## config.mk

```make
export PLATFORM = asap7
export DESIGN_NAME = mpc_switch
export DESIGN_NICKNAME = d
export VERILOG_FILES = /design/src/rtl/mpc_pkg.sv /design/src/rtl/mpc_side_mux.sv /design/src/rtl/mpc_switch.sv
export SDC_FILE = /design/constraint.sdc
export NUM_CORES = 1
export LEC_CHECK = 0
export BUFFER_PORTS_ARGS = -buffer_cell BUFx2_ASAP7_75t_R
export CORE_AREA = 1 1 19 19.2
export CORNER = BC
export CTS_CLUSTER_DIAMETER = 20
export CTS_CLUSTER_SIZE = 25
export DETAILED_ROUTE_END_ITERATION = 7
export DIE_AREA = 0 0 20 20.2
export GPL_TIMING_DRIVEN = 0
export MAX_ROUTING_LAYER = M5
export PLACE_DENSITY = 0.7
export SYNTH_ARGS = -nofsm -noshare
export SYNTH_HDL_FRONTEND = slang
export SYNTH_SLANG_ARGS = --single-unit
```

## constraint.sdc

```tcl
# times in ps, capacitances in fF
create_clock -name clk -period 220 [get_ports clk]
set_input_delay 11 -clock clk [delete_from_list [all_inputs] [get_ports clk]]
set_output_delay 11 -clock clk [all_outputs]
set_load 0.5 [all_outputs]
```

## src/rtl/mpc_pkg.sv

```systemverilog
// mpc_pkg: shared types and default bus widths for the multi-project
// IO switch (mpc_switch and its per-side mux).
//   mpc_state_e : switch FSM states
//   MPC_*_W     : default per-macro bus widths for north/east/west sides
package mpc_pkg;

    typedef enum logic [1:0] {
        ST_IDLE   = 2'd0,
        ST_DRAIN  = 2'd1,
        ST_ACTIVE = 2'd2
    } mpc_state_e;

    localparam int unsigned MPC_N_W = 10;
    localparam int unsigned MPC_E_W = 14;
    localparam int unsigned MPC_W_W = 14;

endpackage

```

## src/rtl/mpc_side_mux.sv

```systemverilog
// mpc_side_mux: combinational N:1 selector for one pad side.
//   bus_o/bus_oe : flattened macro outputs, macro i at [i*WIDTH +: WIDTH]
//   sel          : index of the macro to forward
//   force_zero   : drive all-zero o/oe regardless of sel
//   pad_o/pad_oe : selected slice (next value for the pad registers)
module mpc_side_mux #(
    parameter int unsigned NUM_MACROS = 4,
    parameter int unsigned WIDTH      = 10,
    localparam int unsigned SEL_W     = $clog2(NUM_MACROS)
) (
    input  logic [NUM_MACROS*WIDTH-1:0] bus_o,
    input  logic [NUM_MACROS*WIDTH-1:0] bus_oe,
    input  logic [SEL_W-1:0]            sel,
    input  logic                        force_zero,
    output logic [WIDTH-1:0]            pad_o,
    output logic [WIDTH-1:0]            pad_oe
);

    always_comb begin
        pad_o  = '0;
        pad_oe = '0;
        if (!force_zero) begin
            for (int unsigned i = 0; i < NUM_MACROS; i++) begin
                if (sel == SEL_W'(i)) begin
                    pad_o  = bus_o[i*WIDTH +: WIDTH];
                    pad_oe = bus_oe[i*WIDTH +: WIDTH];
                end
            end
        end
    end

endmodule

```

## src/rtl/mpc_switch.sv

```systemverilog
// mpc_switch: clocked multi-project IO switch. Routes the north/east/west
// buses of one user macro to the registered pad drive and steers pad inputs
// back to that macro only. Every selection change passes through a
// tri-state blanking window of BLANK_CYCLES so no two macros ever drive
// the pads in the same cycle.
//   clk, rst_n                 : clock, asynchronous active-low reset
//   cfg_req_valid/sel/ready    : selection request handshake
//   cfg_done / cfg_err         : one-cycle pulses (selection live / out of range)
//   active_valid/active_sel    : current owner of the pads
//   macro_en                   : one-hot owner enable, zero when unowned
//   north_/east_/west_ o, oe   : flattened macro outputs
//   IO_*_o, IO_*_oe            : registered pad drive
//   IO_*_i                     : pad inputs
//   north_i/east_i/west_i      : per-macro inputs, zero for non-owners
module mpc_switch
    import mpc_pkg::*;
#(
    parameter int unsigned NUM_MACROS   = 4,
    parameter int unsigned N_W          = MPC_N_W,
    parameter int unsigned E_W          = MPC_E_W,
    parameter int unsigned W_W          = MPC_W_W,
    parameter int unsigned BLANK_CYCLES = 4,
    localparam int unsigned SEL_W       = $clog2(NUM_MACROS)
) (
    input  logic                      clk,
    input  logic                      rst_n,
    input  logic                      cfg_req_valid,
    input  logic [SEL_W-1:0]          cfg_req_sel,
    output logic                      cfg_req_ready,
    output logic                      cfg_done,
    output logic                      cfg_err,
    output logic                      active_valid,
    output logic [SEL_W-1:0]          active_sel,
    output logic [NUM_MACROS-1:0]     macro_en,
    input  logic [NUM_MACROS*N_W-1:0] north_o,
    input  logic [NUM_MACROS*N_W-1:0] north_oe,
    input  logic [NUM_MACROS*E_W-1:0] east_o,
    input  logic [NUM_MACROS*E_W-1:0] east_oe,
    input  logic [NUM_MACROS*W_W-1:0] west_o,
    input  logic [NUM_MACROS*W_W-1:0] west_oe,
    output logic [N_W-1:0]            IO_north_o,
    output logic [N_W-1:0]            IO_north_oe,
    output logic [E_W-1:0]            IO_east_o,
    output logic [E_W-1:0]            IO_east_oe,
    output logic [W_W-1:0]            IO_west_o,
    output logic [W_W-1:0]            IO_west_oe,
    input  logic [N_W-1:0]            IO_north_i,
    input  logic [E_W-1:0]            IO_east_i,
    input  logic [W_W-1:0]            IO_west_i,
    output logic [NUM_MACROS*N_W-1:0] north_i,
    output logic [NUM_MACROS*E_W-1:0] east_i,
    output logic [NUM_MACROS*W_W-1:0] west_i
);

    localparam int unsigned CNT_W = $clog2(BLANK_CYCLES + 1);

    mpc_state_e            state_q, state_d;
    logic [CNT_W-1:0]      cnt_q, cnt_d;
    logic [SEL_W-1:0]      pend_q, pend_d;
    logic [SEL_W-1:0]      sel_q, sel_d;
    logic                  av_q, av_d;
    logic [NUM_MACROS-1:0] en_q, en_d;
    logic                  done_q, done_d;
    logic                  err_q, err_d;

    logic accept, in_range, same_sel, change, force_zero;

    logic [N_W-1:0] nxt_north_o, nxt_north_oe;
    logic [E_W-1:0] nxt_east_o, nxt_east_oe;
    logic [W_W-1:0] nxt_west_o, nxt_west_oe;

    assign cfg_req_ready = (state_q != ST_DRAIN);
    assign accept        = cfg_req_valid && cfg_req_ready;
    assign in_range      = 32'(cfg_req_sel) < NUM_MACROS;
    assign same_sel      = (state_q == ST_ACTIVE) && (cfg_req_sel == sel_q);
    assign change        = accept && in_range && !same_sel;
    // Blank in the acceptance cycle too, so the old owner's drive never
    // reaches the pads once a switch has been committed.
    assign force_zero    = (state_q != ST_ACTIVE) || change;

    always_ff @(posedge clk or negedge rst_n) begin
        if (!rst_n) begin
            state_q <= ST_IDLE;
            cnt_q   <= '0;
            pend_q  <= '0;
            sel_q   <= '0;
            av_q    <= 1'b0;
            en_q    <= '0;
            done_q  <= 1'b0;
            err_q   <= 1'b0;
        end else begin
            state_q <= state_d;
            cnt_q   <= cnt_d;
            pend_q  <= pend_d;
            sel_q   <= sel_d;
            av_q    <= av_d;
            en_q    <= en_d;
            done_q  <= done_d;
            err_q   <= err_d;
        end
    end

    always_comb begin
        state_d = state_q;
        cnt_d   = cnt_q;
        pend_d  = pend_q;
        sel_d   = sel_q;
        av_d    = av_q;
        en_d    = en_q;
        done_d  = 1'b0;
        err_d   = 1'b0;
        case (state_q)
            ST_IDLE, ST_ACTIVE: begin
                if (accept) begin
                    if (!in_range) begin
                        err_d = 1'b1;
                    end else if (same_sel) begin
                        done_d = 1'b1;
                    end else begin
                        pend_d  = cfg_req_sel;
                        state_d = ST_DRAIN;
                        av_d    = 1'b0;
                        en_d    = '0;
                        cnt_d   = CNT_W'(BLANK_CYCLES - 1);
                    end
                end
            end
            ST_DRAIN: begin
                if (cnt_q == '0) begin
                    state_d = ST_ACTIVE;
                    sel_d   = pend_q;
                    av_d    = 1'b1;
                    en_d    = NUM_MACROS'(1) << pend_q;
                    done_d  = 1'b1;
                end else begin
                    cnt_d = cnt_q - 1'b1;
                end
            end
            default: state_d = ST_IDLE;
        endcase
    end

    mpc_side_mux #(.NUM_MACROS(NUM_MACROS), .WIDTH(N_W)) u_north (
        .bus_o(north_o), .bus_oe(north_oe), .sel(sel_q), .force_zero(force_zero),
        .pad_o(nxt_north_o), .pad_oe(nxt_north_oe)
    );

    mpc_side_mux #(.NUM_MACROS(NUM_MACROS), .WIDTH(E_W)) u_east (
        .bus_o(east_o), .bus_oe(east_oe), .sel(sel_q), .force_zero(force_zero),
        .pad_o(nxt_east_o), .pad_oe(nxt_east_oe)
    );

    mpc_side_mux #(.NUM_MACROS(NUM_MACROS), .WIDTH(W_W)) u_west (
        .bus_o(west_o), .bus_oe(west_oe), .sel(sel_q), .force_zero(force_zero),
        .pad_o(nxt_west_o), .pad_oe(nxt_west_oe)
    );

    always_ff @(posedge clk or negedge rst_n) begin
        if (!rst_n) begin
            IO_north_o  <= '0;
            IO_north_oe <= '0;
            IO_east_o   <= '0;
            IO_east_oe  <= '0;
            IO_west_o   <= '0;
            IO_west_oe  <= '0;
        end else begin
            IO_north_o  <= nxt_north_o;
            IO_north_oe <= nxt_north_oe;
            IO_east_o   <= nxt_east_o;
            IO_east_oe  <= nxt_east_oe;
            IO_west_o   <= nxt_west_o;
            IO_west_oe  <= nxt_west_oe;
        end
    end

    always_comb begin
        north_i = '0;
        east_i  = '0;
        west_i  = '0;
        for (int unsigned i = 0; i < NUM_MACROS; i++) begin
            if (av_q && (sel_q == SEL_W'(i))) begin
                north_i[i*N_W +: N_W] = IO_north_i;
                east_i[i*E_W +: E_W]  = IO_east_i;
                west_i[i*W_W +: W_W]  = IO_west_i;
            end
        end
    end

    assign cfg_done     = done_q;
    assign cfg_err      = err_q;
    assign active_valid = av_q;
    assign active_sel   = sel_q;
    assign macro_en     = en_q;

endmodule

```

## asap7_excerpts/config.mk

```make
# Some lines of asap7/config.mk
# The design's config.mk overrides what is set with ?=.
export DONT_USE_CELLS          = *x1p*_ASAP7* *xp*_ASAP7*
export DONT_USE_CELLS          += SDF* ICG*
export IO_PLACER_H             ?= M4
export IO_PLACER_V             ?= M5
export PLACE_DENSITY ?= 0.60
export MIN_ROUTING_LAYER       ?= M2
export MIN_CLK_ROUTING_LAYER   ?= M4
export MAX_ROUTING_LAYER       ?= M7
```

## asap7_excerpts/tech.lef

```lef
# Some lines of asap7/lef/asap7_tech_1x_201209.lef
LAYER M1
  TYPE ROUTING ;
  DIRECTION VERTICAL ;
  PITCH 0.036 ;
  WIDTH 0.018 ;
END M1
LAYER M2
  TYPE ROUTING ;
  DIRECTION HORIZONTAL ;
  WIDTH 0.018 ;
  PITCH 0.045 0.036 ;
END M2
LAYER M3
  TYPE ROUTING ;
  DIRECTION VERTICAL ;
  PITCH 0.036 ;
  WIDTH 0.018 ;
END M3
LAYER M4
  TYPE ROUTING ;
  DIRECTION HORIZONTAL ;
  PITCH 0.048 ;
  WIDTH 0.024 ;
END M4
LAYER M5
  TYPE ROUTING ;
  DIRECTION VERTICAL ;
  PITCH 0.048 ;
  WIDTH 0.024 ;
END M5
LAYER M6
  TYPE ROUTING ;
  DIRECTION HORIZONTAL ;
  PITCH 0.064 ;
  WIDTH 0.032 ;
END M6
LAYER M7
  TYPE ROUTING ;
  DIRECTION VERTICAL ;
  PITCH 0.064 ;
  WIDTH 0.032 ;
  TYPE ROUTING ;
  DIRECTION VERTICAL ;
END M7
# Some lines of asap7/lef/asap7sc7p5t_28_R_1x_220121a.lef
SITE asap7sc7p5t
  CLASS CORE ;
  SIZE 0.054 BY 0.270 ;
END asap7sc7p5t
```

## asap7_excerpts/setRC.tcl

```tcl
# Some lines of asap7/setRC.tcl
# Resistance in kohm and capacitance in fF, per um of wire. Final timing uses extracted values instead.
set_layer_rc -layer M2 -resistance 4.62311E-02 -capacitance 1.84542E-01
set_layer_rc -layer M3 -resistance 3.63251E-02 -capacitance 1.53955E-01
set_layer_rc -layer M4 -resistance 2.03083E-02 -capacitance 1.89434E-01
set_layer_rc -layer M5 -resistance 1.93005E-02 -capacitance 1.71593E-01
set_layer_rc -layer M6 -resistance 1.18619E-02 -capacitance 1.76146E-01
set_layer_rc -layer M7 -resistance 1.25311E-02 -capacitance 1.47030E-01
set_wire_rc -signal -resistance 3.23151E-02 -capacitance 1.73323E-01
set_wire_rc -clock -resistance 5.13971E-02 -capacitance 1.44549E-01
```

## asap7_excerpts/cells.lib

```liberty
/* An excerpt, not the whole library; the values are those that the flow read. It holds, for a
   selection of cell families, the type with the most instances after synthesis of run 1. Some cells
   of the worst setup path after synthesis of run 1 are included. Some of that path's arcs have
   their delay table, with only the index points near the path's slews and loads. Of an arc's
   conditions, only those that set its delay on the path are kept. The other tables are samples, cut
   to their first index points. Units and nominal conditions, the same in each file, are given once.
   Everything else is left out. */
/* asap7/lib/NLDM/asap7sc7p5t_AO_RVT_FF_nldm_211120.lib.gz */
library (asap7sc7p5t_AO_RVT_FF_nldm_211120) {
  delay_model : table_lookup;
  capacitive_load_unit (1,ff);
  leakage_power_unit : "1pW";
  time_unit : "1ps";
  voltage_unit : "1V";
  input_threshold_pct_fall : 50;
  input_threshold_pct_rise : 50;
  nom_temperature : 0;
  nom_voltage : 0.77;
  output_threshold_pct_fall : 50;
  output_threshold_pct_rise : 50;
  slew_lower_threshold_pct_fall : 10;
  slew_lower_threshold_pct_rise : 10;
  slew_upper_threshold_pct_fall : 90;
  slew_upper_threshold_pct_rise : 90;
  operating_conditions (PVT_0P77V_0C) {
    process : 1;
    temperature : 0;
    voltage : 0.77;
  }
  cell (AO21x1_ASAP7_75t_R) {
    area : 0.08748;
    leakage_power () {
      value : 82.0151;
    }
    pin (Y) {
      direction : output;
      function : "(A1 * A2) + (B)";
    }
    pin (A1) {
      direction : input;
      capacitance : 0.620008;
      rise_capacitance : 0.620008;
      fall_capacitance : 0.611597;
    }
    pin (A2) {
      direction : input;
      capacitance : 0.634173;
      rise_capacitance : 0.634173;
      fall_capacitance : 0.634001;
    }
    pin (B) {
      direction : input;
      capacitance : 0.634463;
      rise_capacitance : 0.626818;
      fall_capacitance : 0.634463;
    }
  }
}
/* asap7/lib/NLDM/asap7sc7p5t_INVBUF_RVT_FF_nldm_220122.lib.gz */
library (asap7sc7p5t_INVBUF_RVT_FF_nldm_211120) {
  lu_table_template (delay_template_7x7_x1) {
    variable_1 : input_net_transition;
    variable_2 : total_output_net_capacitance;
  }
  cell (BUFx6f_ASAP7_75t_R) {
    area : 0.1458;
    pin (Y) {
      direction : output;
      function : "A";
      timing () {
        related_pin : "A";
        timing_sense : positive_unate;
        timing_type : combinational;
        cell_rise (delay_template_7x7_x1) {
          index_1 ("5, 10, 20");
          index_2 ("2.88, 5.76, 11.52, 23.04");
          values ( \
            "11.1796, 12.8783, 15.8158, 21.211", \
            "12.7552, 14.4453, 17.3573, 22.7503", \
            "15.2904, 17.0001, 19.9247, 25.3504" \
          );
        }
      }
    }
    pin (A) {
      direction : input;
      capacitance : 1.33316;
      rise_capacitance : 1.33316;
      fall_capacitance : 1.32962;
    }
  }
}
/* asap7/lib/NLDM/asap7sc7p5t_OA_RVT_FF_nldm_211120.lib.gz */
library (asap7sc7p5t_OA_RVT_FF_nldm_211120) {
  lu_table_template (delay_template_7x7_x1) {
    variable_1 : input_net_transition;
    variable_2 : total_output_net_capacitance;
  }
  cell (OA211x2_ASAP7_75t_R) {
    area : 0.11664;
    pin (Y) {
      direction : output;
      function : "(A1 * B * C) + (A2 * B * C)";
      timing () {
        related_pin : "A2";
        timing_sense : positive_unate;
        timing_type : combinational;
        cell_rise (delay_template_7x7_x1) {
          index_1 ("20, 40");
          index_2 ("2.88, 5.76, 11.52");
          values ( \
            "25.7867, 30.5321, 38.8452", \
            "30.025, 34.8583, 43.2293" \
          );
        }
      }
      timing () {
        related_pin : "C";
        timing_sense : positive_unate;
        timing_type : combinational;
        when : "(A1 * !A2 * B)";
        cell_rise (delay_template_7x7_x1) {
          index_1 ("5, 10, 20");
          index_2 ("1.44, 2.88");
          values ( \
            "20.1835, 23.0649", \
            "20.9652, 23.8461", \
            "22.3236, 25.1895" \
          );
        }
      }
    }
    pin (A1) {
      direction : input;
      capacitance : 0.541166;
      rise_capacitance : 0.536639;
      fall_capacitance : 0.541166;
    }
    pin (A2) {
      direction : input;
      capacitance : 0.570419;
      rise_capacitance : 0.570067;
      fall_capacitance : 0.570419;
    }
    pin (B) {
      direction : input;
      capacitance : 0.437017;
      rise_capacitance : 0.437017;
      fall_capacitance : 0.430291;
    }
    pin (C) {
      direction : input;
      capacitance : 0.447261;
      rise_capacitance : 0.447261;
      fall_capacitance : 0.439142;
    }
  }
}
/* asap7/lib/NLDM/asap7sc7p5t_SIMPLE_RVT_FF_nldm_211120.lib.gz */
library (asap7sc7p5t_SIMPLE_RVT_FF_nldm_250407) {
  lu_table_template (delay_template_7x7) {
    variable_1 : input_net_transition;
    variable_2 : total_output_net_capacitance;
  }
  power_lut_template (power_template_7x7) {
    variable_1 : input_transition_time;
    variable_2 : total_output_net_capacitance;
  }
  cell (AND2x2_ASAP7_75t_R) {
    area : 0.08748;
    cell_leakage_power : 91.3895;
    leakage_power () {
      value : 91.3895;
    }
    pin (Y) {
      direction : output;
      function : "(A * B)";
      internal_power () {
        related_pin : "B";
        rise_power (power_template_7x7) {
          index_1 ("5, 10, 20");
          index_2 ("1.44, 2.88, 5.76");
          values ( \
            "0.577474, 0.596758, 0.615319", \
            "0.568742, 0.585598, 0.606037", \
            "0.557753, 0.568179, 0.590072" \
          );
        }
      }
    }
    pin (A) {
      direction : input;
      capacitance : 0.565527;
      rise_capacitance : 0.565527;
      fall_capacitance : 0.554236;
    }
    pin (B) {
      direction : input;
      capacitance : 0.577011;
      rise_capacitance : 0.576139;
      fall_capacitance : 0.577011;
    }
  }
  cell (AND4x2_ASAP7_75t_R) {
    area : 0.11664;
    pin (Y) {
      direction : output;
      function : "(A * B * C * D)";
      timing () {
        related_pin : "D";
        timing_sense : positive_unate;
        timing_type : combinational;
        cell_rise (delay_template_7x7) {
          index_1 ("5, 10, 20");
          index_2 ("2.88, 5.76, 11.52");
          values ( \
            "29.5639, 34.8911, 43.8691", \
            "30.1883, 35.5136, 44.4924", \
            "31.232, 36.5554, 45.5351" \
          );
        }
      }
    }
    pin (A) {
      direction : input;
      capacitance : 0.656848;
      rise_capacitance : 0.655768;
      fall_capacitance : 0.656848;
    }
    pin (B) {
      direction : input;
      capacitance : 0.613642;
      rise_capacitance : 0.613642;
      fall_capacitance : 0.602716;
    }
    pin (C) {
      direction : input;
      capacitance : 0.611367;
      rise_capacitance : 0.611367;
      fall_capacitance : 0.600087;
    }
    pin (D) {
      direction : input;
      capacitance : 0.629098;
      rise_capacitance : 0.629098;
      fall_capacitance : 0.616871;
    }
  }
  cell (XOR2x2_ASAP7_75t_R) {
    area : 0.16038;
    pin (Y) {
      direction : output;
      function : "(A * !B) + (!A * B)";
      timing () {
        related_pin : "B";
        timing_sense : non_unate;
        timing_type : combinational;
        cell_rise (delay_template_7x7) {
          index_1 ("10, 20, 40");
          index_2 ("1.44, 2.88");
          values ( \
            "25.3921, 28.0178", \
            "28.3523, 30.9757", \
            "32.7811, 35.3928" \
          );
        }
      }
    }
    pin (A) {
      direction : input;
      capacitance : 0.995826;
      rise_capacitance : 0.918719;
      fall_capacitance : 0.995826;
    }
    pin (B) {
      direction : input;
      capacitance : 1.08174;
      rise_capacitance : 1.08174;
      fall_capacitance : 1.0752;
    }
  }
}
/* asap7/lib/NLDM/asap7sc7p5t_SEQ_RVT_FF_nldm_220123.lib */
library (asap7sc7p5t_SEQ_RVT_FF_nldm_220123) {
  lu_table_template (delay_template_7x7) {
    variable_1 : input_net_transition;
    variable_2 : total_output_net_capacitance;
  }
  power_lut_template (passive_power_template_7x1) {
    variable_1 : input_transition_time;
  }
  cell (DFFASRHQNx1_ASAP7_75t_R) {
    area : 0.37908;
    leakage_power () {
      value : 190.671;
    }
    pin (QN) {
      direction : output;
      function : "IQN";
      timing () {
        related_pin : "CLK";
        timing_sense : non_unate;
        timing_type : rising_edge;
        cell_fall (delay_template_7x7) {
          index_1 ("5, 10");
          index_2 ("0.72, 1.44, 2.88, 5.76");
          values ( \
            "36.5224, 40.4407, 46.7566, 56.3899", \
            "38.0546, 41.9779, 48.2945, 57.9249" \
          );
        }
      }
    }
    pin (CLK) {
      direction : input;
      capacitance : 0.503152;
      rise_capacitance : 0.503152;
      fall_capacitance : 0.502958;
      internal_power () {
        when : "(!D * !RESETN * !SETN * !QN)";
        rise_power (passive_power_template_7x1) {
          index_1 ("5, 10");
          values ( \
            "0.3345, 0.32966" \
          );
        }
      }
    }
    pin (D) {
      direction : input;
      capacitance : 0.623429;
      rise_capacitance : 0.623429;
      fall_capacitance : 0.620511;
    }
    pin (RESETN) {
      direction : input;
      capacitance : 0.802909;
      rise_capacitance : 0.802909;
      fall_capacitance : 0.800303;
    }
    pin (SETN) {
      direction : input;
      capacitance : 1.16446;
      rise_capacitance : 1.16211;
      fall_capacitance : 1.16446;
    }
    ff (IQN,IQNN) {
      clear : "!SETN";
      clocked_on : "CLK";
      next_state : "!D";
      preset : "!RESETN";
    }
  }
}
```

Cells and area after synthesis of run 1, for the excerpt's cell types --
Instances and area:
- AND2x2 | number 305, area of all instances 26.681 µm²
- AO21x1 | number 155, area of all instances 13.559 µm²
- DFFASRHQNx1 | number 91, area of all instances 34.496 µm²
- OA211x2 | number 77, area of all instances 8.981 µm²
- BUFx6f | number 5, area of all instances 0.729 µm²
- XOR2x2 | number 1, area of all instances 0.160 µm²
- AND4x2 | number 1, area of all instances 0.117 µm²
- other types (16) | number 275, area of all instances 19.450 µm²
- all cells | number 910, area of all instances 104.174 µm²

Cell delays on the worst setup path before layout of run 1 --
No wires, ideal clock.
Start of the path: path kind register to register, clock arrival at the launching flip-flop 0.0 ps
Arcs:
- DFFASRHQNx1 | timing arc CLK to QN, edge in and out rise to fall, input transition 0.0 ps, fanout 3, load 2.34 fF, arc delay 42.8 ps
- XOR2x2 | timing arc B to Y, edge in and out fall to rise, input transition 23.9 ps, fanout 1, load 0.63 fF, arc delay 27.7 ps
- AND4x2 | timing arc D to Y, edge in and out rise to rise, input transition 6.9 ps, fanout 8, load 5.36 fF, arc delay 34.4 ps
- OA211x2 | timing arc A2 to Y, edge in and out rise to rise, input transition 24.0 ps, fanout 5, load 3.64 fF, arc delay 27.9 ps
- BUFx6f | timing arc A to Y, edge in and out rise to rise, input transition 16.8 ps, fanout 10, load 7.13 fF, arc delay 16.9 ps
- BUFx6f | timing arc A to Y, edge in and out rise to rise, input transition 10.7 ps, fanout 10, load 4.47 fF, arc delay 13.9 ps
- OA211x2 | timing arc C to Y, edge in and out rise to rise, input transition 7.9 ps, fanout 1, load 0.62 fF, arc delay 19.0 ps
End of the path: arrival 182.6 ps, data required time 205.2 ps, slack 22.6 ps

==> results.md, run 1 <==
* Routed len/inst at 2.45 um
* Root Buffer: BUFx4
* Fin crit share at 105%
* Post-synthesis register bit count at 91
* Violated checks: setup timing
* GPL Wtd Cong at 0.665
* Top post-synthesis cells by area: DFFASRHQNx1 (33%), AND2x2 (26%), AO21x1 (13%)
* Post-synthesis cell count at 910
* Clock tree buffer depth at 2
* Htree depth at 3
* Setup CP Type: register to output port
* Post-Route WL at 4.57 mm
* Commonest non-fill, non-tap cells in the layout: BUFx2 (639), AND2x2 (211), AO21x1 (155)
* Initial Util at 32.1%
* Cell Area, Synth at 104 um^2
* F_max at 4.33 GHz
* FFs w/ async S/R, synth at 100%
* Adder-Cell Fraction of Synth Area at 0%
* Max incr delay on CP at 55 ps
* Slew @ Worst Pin at 89.6 ps
* Register area share after synthesis at 33.1%
* Worst VDD drop at 6.50 mV
* Final Cell Area at 183 um^2
* Clock-pin slew on the worst setup and hold paths at 22 ps
* Most common cell after layout, fill and taps aside: BUFx2
* ANT cells at 0
* Max Fanout on Critical Path at 8
* Share of cells above drive strength 1 at 74.1%
* Final net count at 2075
* Vias in the first global route at 11500
* First-pass GRT wire length at 6.48 mm
* Max-slew violations at 0
* # IOs at 585
* Port bufs at 583
* XOR/XNOR share of the synthesized area at 0.322%
* Main combinational cell family by area after synthesis: simple AND/OR/NAND/NOR gates
* Clock period minus final worst setup slack at 231 ps
* Die footprint at 404 um^2
* Tot GR Track Use at 16.9%
* Final WS setup at -11.2 ps
* TritonCTS Buffers at 9
* Chip Height at 20.2 um
* Vias/cell at 6.31
* Starting DRT DRC Count at 177
* DRT antenna net count at 0
* Status: finished, violations left
* Fin. Hold Viols at 0
* Residual DRC count at 0
* Hold_sp: east_o[4]
* Area delta synth->final at 75.4%
* Pwr dens at 22300 mW/mm^2
* Yosys warns at 1
* Pre-antenna DRT Iters at 3
* Worst Clk Skew at 3.62 ps
* Critical-path cell list: BUFx6f > BUFx12f > AND3x4 > BUFx12f > BUFx6f > AND2x2 > BUFx3
* RSZ-0062 raised after global routing: true
* End-of-flow core utilization at 56.4%
* Primary FF master, synth: DFFASRHQNx1
* Yosys cell types at 23
* Dpl cell area at 155 um^2
* Post-synthesis compound-gate area fraction at 23.2%
* Via count at 11800
* Simple-gate share of the synthesized area at 33.6%
* Startpoint Class: register
* Later-pin clock latency in the skew report at 50 ps
* Largest net degree at the start of global routing at 92
* Yosys top cell area share at 33.1%
* Start of the worst register-to-register path: active_sel[0]
* Max cap viols at 0
* CP endpoint kind: output port
* Clock sinks at 91
* Core area at 324 um^2
* Die X at 20 um
* Finish-stage setup viols at 142
* # rows at 67
* Slowest stage cell, crit path: DFFASRHQNx1
* Synth area leader: DFFASRHQNx1
* Slew HR at 72.0%
* Post-DP HPWL at 3.47 mm
* Hold crit path type: input pin to register
* Crit path launch: active_sel[0]
* WP data required at 209 ps
* Post-Place Worst Slack at -13.5 ps
* GR Overflow Total at 0
* Critical Path AT at 220 ps
* Synthesized area per cell at 0.114 um^2
* Pleak at 132 nW
* Hold WS at 2.15 ps
* CTS tree: done
[routing by layer]
metal / GRT usage, % / routed length (um)
M2: 24.8 / 1490
M3: 26.6 / 2140
M4: 6.34 / 575
M5: 5.88 / 363
M6: - / 0
M7: - / 0
[power breakdown]
group          internal [W]  switching [W]
Sequential         0.000542      0.0000488
Clock              0.000191       0.000231
Combinational       0.00177        0.00131
[cells by family after synthesis]
group,after synthesis
AO/OA/AOI/OAI,246
flip-flops,91
buffers and inverters,169
AND/OR/NAND/NOR,400
other,2
XOR/XNOR,2
[per-stage QoR]
stage                     std cells  setup TNS [ps]  power (W)
after detailed placement       1717            -472    0.00317
after floorplan                1000               0    0.00251
after CTS                      1841           -1158    0.00395
after global placement         1717            -485    0.00316
after global routing           1867           -1966    0.00423
final                          1867            -710    0.00408
[final timing paths]
| check | to | slack [ps] | cells past startpoint |
|---|---|---|---|
| min in group asynchronous | macro_en[2] | 8 | 5 |
| setup / recovery | east_i[31] | -11 | 7 |
| setup reg to reg | IO_west_o[6] | -5 | 7 |
| hold reg to reg | cnt_q[2] | 37 | 1 |
| max in group asynchronous | IO_east_oe[7] | 168 | 5 |
| hold / removal | IO_east_o[4] | 2 | 4 |
[registers in the layout (all words and copies together) (netlist names)]
signal        cells
IO_north_o       10
IO_east_oe       14
pend_q            2
IO_east_o        14
active_sel        2
cnt_q             3
macro_en          4
IO_north_oe      10
IO_west_o        14
state_q           2
active_valid      1
IO_west_oe       14
cfg_done          1
[synth_stat cells, drive strengths merged, types with 2 or more instances]
cell,number
NAND2,4
OR2,77
AOI21,3
AO21,155
NOR2,2
OR3,4
OA211,77
XOR2,2
OA21,4
AND3,7
AND2,305
DFFASRHQN,91
AO32,4
INV,90
BUF,79
[layout make-up]
cell class / instances / area (um^2)
fillers: 1649 / 142
multi-input cells: 648 / 65.5
repair buffers: 721 / 60.0
flip-flops and latches: 91 / 34.5
plain buffers: 75 / 8.95
tie cells: 92 / 4.02
inverters: 90 / 4.01
well taps: 134 / 3.91
clock buffers: 12 / 1.56
clock inverters: 4 / 0.350
[critical path: cells and delay by family, from the launching register on]
family / cells / cell delay [ps]
buffers and inverters: 5 / 76
DFF: 1 / 55
and+or+nand+nor: 2 / 35
[repair_timing]
action	CTS	global route
hold buffers	84	16
gates resized for setup	254	120
setup endpoints to repair	177	215
pin swaps	27	29
cloned	14	3
setup buffers	11	8
hold endpoints to repair	80	37
Power figures use the tool's default switching activity.
==> inputs of run 2 (changes only) <==
Settings changed: SKIP_CTS_REPAIR_TIMING from default to 1.
==> run 2 against run 1 <==
Register-to-register slack got worse by 9 ps. Critical path type is now register to register. Global-route usage decreased by 1.3 points. The run still ends with setup timing unresolved. Non-clock buffer count shrank 8. Clock skew down 0.12 ps. Largest cell class unchanged. Sequential share of layout area is 1.4 points higher. Utilization fell by 3.8 points. Design area decreased by 6.8%.
==> results.md, run 2 (synthesized netlist as in run 1, its figures left out) <==
* Clock-pin slew on the worst setup and hold paths at 23 ps (about the same)
* Pre-antenna DRT Iters at 4 (+1)
* GPL Wtd Cong at 0.665 (unchanged)
* WP data required at 256 ps (+47 ps)
* Setup tns final at -1571 ps (-861 ps)
* Tot GR Track Use at 15.6% (-1.3 points)
* Slew @ Worst Pin at 88.1 ps (-1.50 ps)
* Final net count at 2067 (-0.39%)
* Buffers plus inverters on the worst setup path at 3 (-2)
* M2 Use GR at 23.0% (-1.8 points)
* Max cap viols at 0 (unchanged)
* CTS tree: done
* Most common cell after layout, fill and taps aside: BUFx2
* M3 routed WL at 1.94 mm (-9.4%)
* Via count at 11400 (-3.1%)
* Design Power at 0.00381 W (-6.7%)
* Critical-path cell list: BUFx3 > XOR2x2 > AND4x2 > OA211x2 > BUFx6f > BUFx6f > OA211x2
* Clock sinks at 91 (unchanged)
* Startpoint Class: register
* Fin. Hold Viols at 0 (unchanged)
* Starting DRT DRC Count at 145 (-18%)
* GR peak layer: M3
* Commonest non-fill, non-tap cells in the layout: BUFx2 (724), AND2x2 (291), AO21x1 (155)
* Core area at 324 um^2 (unchanged)
* Violated checks: setup timing
* Fin crit share at 107% (+1.5 points)
* Die X at 20 um (unchanged)
* Critical Path AT at 271 ps (+51 ps)
* Filler Cell Count at 1766 (+7.1%)
* Initial Util at 32.1% (unchanged)
* GR M4 Demand/Resource at 6.52% (+0.18 points)
* RSZ-0062 raised after global routing: true
* Largest net degree at the start of global routing at 92 (unchanged)
* Finish-stage setup viols at 197 (+39%)
* Pleak at 113 nW (-15%)
* ANT cells at 0 (unchanged)
* Max incr delay on CP at 55 ps (about the same)
* Later-pin clock latency in the skew report at 50 ps (about the same)
* CP endpoint kind: register
* Vias in the first global route at 10700 (-7.2%)
* GR Overflow Total at 0 (unchanged)
* Hold WS at 2.51 ps (+0.359 ps)
* First-pass GRT wire length at 5.98 mm (-7.7%)
* # IOs at 585 (unchanged)
* M3 usage at 23.5% (-3.1 points)
* Chip Height at 20.2 um (unchanged)
* Status: finished, violations left
* Final std cells w/o fill at 1859 (-0.43%)
* Worst VDD drop at 7.16 mV (+10%)
* Pwr dens at 22400 mW/mm^2 (about the same)
* Worst Clk Skew at 3.49 ps (-0.122 ps)
* Clock tree buffer depth at 2 (unchanged)
* Die footprint at 404 um^2 (unchanged)
* Max Fanout on Critical Path at 7 (-1)
* Hold crit path type: input pin to register
* Hold_sp: east_o[6]
* Vias/cell at 6.14 (-2.6%)
* Htree depth at 3 (unchanged)
* # rows at 67 (unchanged)
* Post-Route WL at 4.25 mm (-7.1%)
* Root Buffer: BUFx4
* Max-slew violations at 0 (unchanged)
* Placed insts at 1717 (unchanged)
* Slowest stage cell, crit path: DFFASRHQNx1
* Share of cells above drive strength 1 at 73.9% (-0.24 points)
* Slew HR at 72.5% (+0.47 points)
* Post-DP HPWL at 3.47 mm (unchanged)
* Clock period minus final worst setup slack at 234 ps (+3.24 ps)
* F_max at 4.27 GHz (-1.4%)
* Final WS setup at -14.4 ps (-3.24 ps)
* WL M4 at 548 um (-4.7%)
* DRT antenna net count at 0 (unchanged)
* Residual DRC count at 0 (unchanged)
* Port bufs at 583 (unchanged)
* Setup CP Type: register to register
* Crit path launch: active_sel[0]
* Area delta synth->final at 63.5%
* Start of the worst register-to-register path: active_sel[0]
* Routed len/inst at 2.29 um (-6.7%)
* TritonCTS Buffers at 9 (unchanged)
* Crit path max-delay family: buffers and inverters
* M2 wire length at 1.40 mm (-6.0%)
## run 2: through the flow
stage	instance area (um^2)	utilization, %	worst slack, ps
CTS	156	48.2	-71.9
detailed placement	155	47.6	-13.5
finish	170	52.5	-14.4
global route	170	52.5	-20.7
floorplan	108	-	22.6
global placement	155	47.6	-14.3
## run 2: report_power, final
group	switching (W)	internal [W]	leakage [nW]
sequential	0.0000481	0.000542	9.27
combinational	0.00122	0.00158	102
clock	0.000230	0.000191	1.55
## run 2: worst paths after layout
| path | endpoint | slack, ps | cells past startpoint |
|---|---|---|---|
| worst max-delay path | IO_north_oe[2] | -14 | 7 |
| worst min-delay path | IO_east_o[6] | 3 | 4 |
| worst max register to register | IO_north_oe[2] | -14 | 7 |
| worst min register to register | cnt_q[2] | 36 | 1 |
| max in group asynchronous | IO_east_oe[7] | 167 | 5 |
| min in group asynchronous | macro_en[3] | 8 | 5 |
## run 2: worst reg2reg max path, stage by stage, from the launching register on
cell	delay, ps
DFFASRHQNx1	55
BUFx3	20
XOR2x2	23
AND4x2	30
OA211x2	32
BUFx6f	25
BUFx6f	18
OA211x2	20
## run 2: cell type report
cell class / instances / area (um^2) / area share [%]
multi-input cells: 648 / 60.6 / 35.6
clock buffers: 12 / 1.56 / 0.916
clock inverters: 4 / 0.350 / 0.205
flip-flops and latches: 91 / 34.5 / 20.2
tie cells: 92 / 4.02 / 2.36
repair buffers: 710 / 53.3 / 31.3
plain buffers: 78 / 8.18 / 4.80
inverters: 90 / 3.99 / 2.35
well taps: 134 / 3.91 / 2.29
## run 2: per-layer routing
metal / vias to the layer above / share of wire [%]
M7: - / 0
M6: 0 / 0
M5: 0 / 8.4
M4: 312 / 13
M3: 984 / 46
M2: 5686 / 33
M1: 4434 / -
==> inputs of run 3 (changes only) <==
--- a/config.mk
+++ b/config.mk
@@ -16,3 +16,3 @@
 export MAX_ROUTING_LAYER = M5
-export PLACE_DENSITY = 0.7
+export PLACE_DENSITY = 0.65
 export SKIP_CTS_REPAIR_TIMING = 1
--- a/constraint.sdc
+++ b/constraint.sdc
@@ -4,2 +4,2 @@
 set_output_delay 11 -clock clk [all_outputs]
-set_load 0.5 [all_outputs]
+set_load 5 [all_outputs]
==> run 3 against run 2 <==
The run still ends with setup timing unresolved. Largest cell class unchanged. Critical path type is now register to output port. Design area rose by 5.9%. Highest routed layer unchanged. Combinational power is 20% higher. Clock skew down 0.55 ps. Clock power is 16% lower. Utilization increased by 3.1 points. Global-route usage is 0.35 points higher. Routed wire length is 5.6% higher. Sequential cell count unchanged. Via count down 0.60%. First-iteration DRC count increased by 1.4%. Sequential share of layout area fell by 1.1 points.
==> results.md, run 3 (synthesized netlist as in run 1, its figures left out) <==
* Setup tns final at -2071 ps (-500 ps)
* Root Buffer: BUFx4
* Commonest non-fill, non-tap cells in the layout: BUFx2 (606), AND2x2 (257), AO21x1 (155)
* Pleak at 130 nW (+15%)
* Max-slew violations at 0 (unchanged)
* CP endpoint kind: output port
* Multi-input logic area at 62.7 um^2 (+3.5%)
* Slowest stage cell, crit path: DFFASRHQNx1
* Die footprint at 404 um^2 (unchanged)
* Worst VDD drop at 7.09 mV (-0.90%)
* Later-pin clock latency in the skew report at 49 ps (about the same)
* First-pass GRT wire length at 6.05 mm (+1.2%)
* Vias/cell at 6.07 (-1.1%)
* Clock period minus final worst setup slack at 241 ps (+6.35 ps)
* Htree depth at 3 (unchanged)
* Post-Place Worst Slack at -23.9 ps (-10.4 ps)
* Post-Route WL at 4.49 mm (+5.6%)
* Worst reg-to-reg path cell count at 8 (+1)
* Routed len/inst at 2.40 um (+5.1%)
* Residual DRC count at 0 (unchanged)
* Slew @ Worst Pin at 109 ps (+20.9 ps)
* DRT antenna net count at 0 (unchanged)
* Initial Util at 32.1% (unchanged)
* Fin crit share at 109% (+2.9 points)
* Cell mode on critical path: BUFx6f
* Final std cells w/o fill at 1868 (+0.48%)
* Pre-antenna DRT Iters at 4 (unchanged)
* End-of-flow core utilization at 55.6% (+3.1 points)
* Critical Path AT at 230 ps (-41 ps)
* Port bufs at 583 (unchanged)
* Setup CP Type: register to output port
* Hold WS at 2.55 ps (+0.0407 ps)
* Pwr dens at 23800 mW/mm^2 (+6.5%)
* # rows at 67 (unchanged)
* Seq. cell area at 34.5 um^2 (unchanged)
* Via count at 11300 (-0.60%)
* # IOs at 585 (unchanged)
* Critical-path cell list: BUFx6f > BUFx12f > AND3x4 > BUFx12f > BUFx6f > AND2x2 > BUFx6f
* Fin. Hold Viols at 0 (unchanged)
* Post-DP HPWL at 3.59 mm (+3.6%)
* Clock-pin slew on the worst setup and hold paths at 21 ps (-2 ps)
* Largest net degree at the start of global routing at 34 (-63%)
* WP data required at 209 ps (-47 ps)
* Chip Height at 20.2 um (unchanged)
* Worst Clk Skew at 2.94 ps (-0.552 ps)
* Clock sinks at 91 (unchanged)
* Final WS setup at -20.8 ps (-6.35 ps)
* Violated checks: setup timing
* Slew HR at 65.9% (-6.5 points)
* Most common cell after layout, fill and taps aside: BUFx2
* Die X at 20 um (unchanged)
* Finish-stage setup viols at 184 (-6.6%)
* ANT cells at 0 (unchanged)
* Placed insts at 1719 (+0.12%)
* Max cap viols at 0 (unchanged)
* Startpoint Class: register
* Status: finished, violations left
* Final net count at 2077 (+0.48%)
* Vias in the first global route at 10600 (-0.56%)
* CTS tree: done
* GPL Wtd Cong at 0.674 (+1.3%)
* Filler Cell Count at 1748 (-1.0%)
* TritonCTS Buffers at 9 (unchanged)
* Starting DRT DRC Count at 147 (+1.4%)
* Max incr delay on CP at 55 ps (about the same)
* RSZ-0062 raised after global routing: true
* Max Fanout on Critical Path at 7 (unchanged)
* F_max at 4.15 GHz (-2.6%)
* Clock tree buffer depth at 2 (unchanged)
* Core area at 324 um^2 (unchanged)
* Hold Path Cell Cnt at 4 (unchanged)
* GR Overflow Total at 0 (unchanged)
* Tot GR Track Use at 16.0% (+0.35 points)
* Area delta synth->final at 73.2%
* Hold crit path type: input pin to register
* Share of cells above drive strength 1 at 74.0% (+0.19 points)
run 3: changes by cell type in the layout (fill, tap and decap cells not counted), sizes merged:
cell  previous run  this run
INV             94        92
BUF            800       811
run 3: final timing paths:
check	start	endpoint	slack (ps)
worst max register to register	active_sel[0]	IO_east_o[12]	-9
worst max-delay path	active_sel[0]	east_i[12]	-21
max in group asynchronous	rst_n	IO_north_oe[2]	166
worst min-delay path	east_o[3]	IO_east_o[3]	3
worst min register to register	cnt_q[2]	cnt_q[2]	38
min in group asynchronous	rst_n	IO_east_oe[11]	3
run 3: critical path: cells and delay by family, from the launching register on:
kind                   cells  cell delay (ps)
AND/OR/NAND/NOR            2               38
flip-flops                 1               55
buffers and inverters      5               79
run 3: final cells by class:
| type | instances | area share, % |
|---|---|---|
| timing repair buffer | 720 | 33.8 |
| inverter | 90 | 2.22 |
| clock buffer | 13 | 0.727 |
| sequential | 91 | 19.1 |
| clock inverter | 2 | 0.0808 |
| multi-input combinational | 648 | 34.7 |
| buffer | 78 | 4.94 |
| tap | 134 | 2.17 |
| tie | 92 | 2.23 |
run 3: stage by stage:
step / power [W] / area (um^2)
after global placement: 0.00349 / 155
after floorplan: 0.00283 / 108
after global routing: 0.00445 / 180
after detailed placement: 0.00351 / 155
after CTS: 0.00386 / 157
final: 0.00430 / 180
run 3: power by group:
part | internal [W] | total (W) | leakage, nW | switching (W)
Clock | 0.000140 | 0.000353 | 1.07 | 0.000213
Sequential | 0.000542 | 0.000591 | 9.27 | 0.0000488
Combinational | 0.00176 | 0.00335 | 120 | 0.00159
run 3: per-layer routing:
metal | up-vias | wire length (um) | GRT usage, %
M6 | 0 | 0 | -
M2 | 5641 | 1470 | 22.9
M4 | 305 | 581 | 7.18
M1 | 4454 | - | -
M5 | 0 | 362 | 6.51
M3 | 947 | 2070 | 23.9
M7 | - | 0 | -
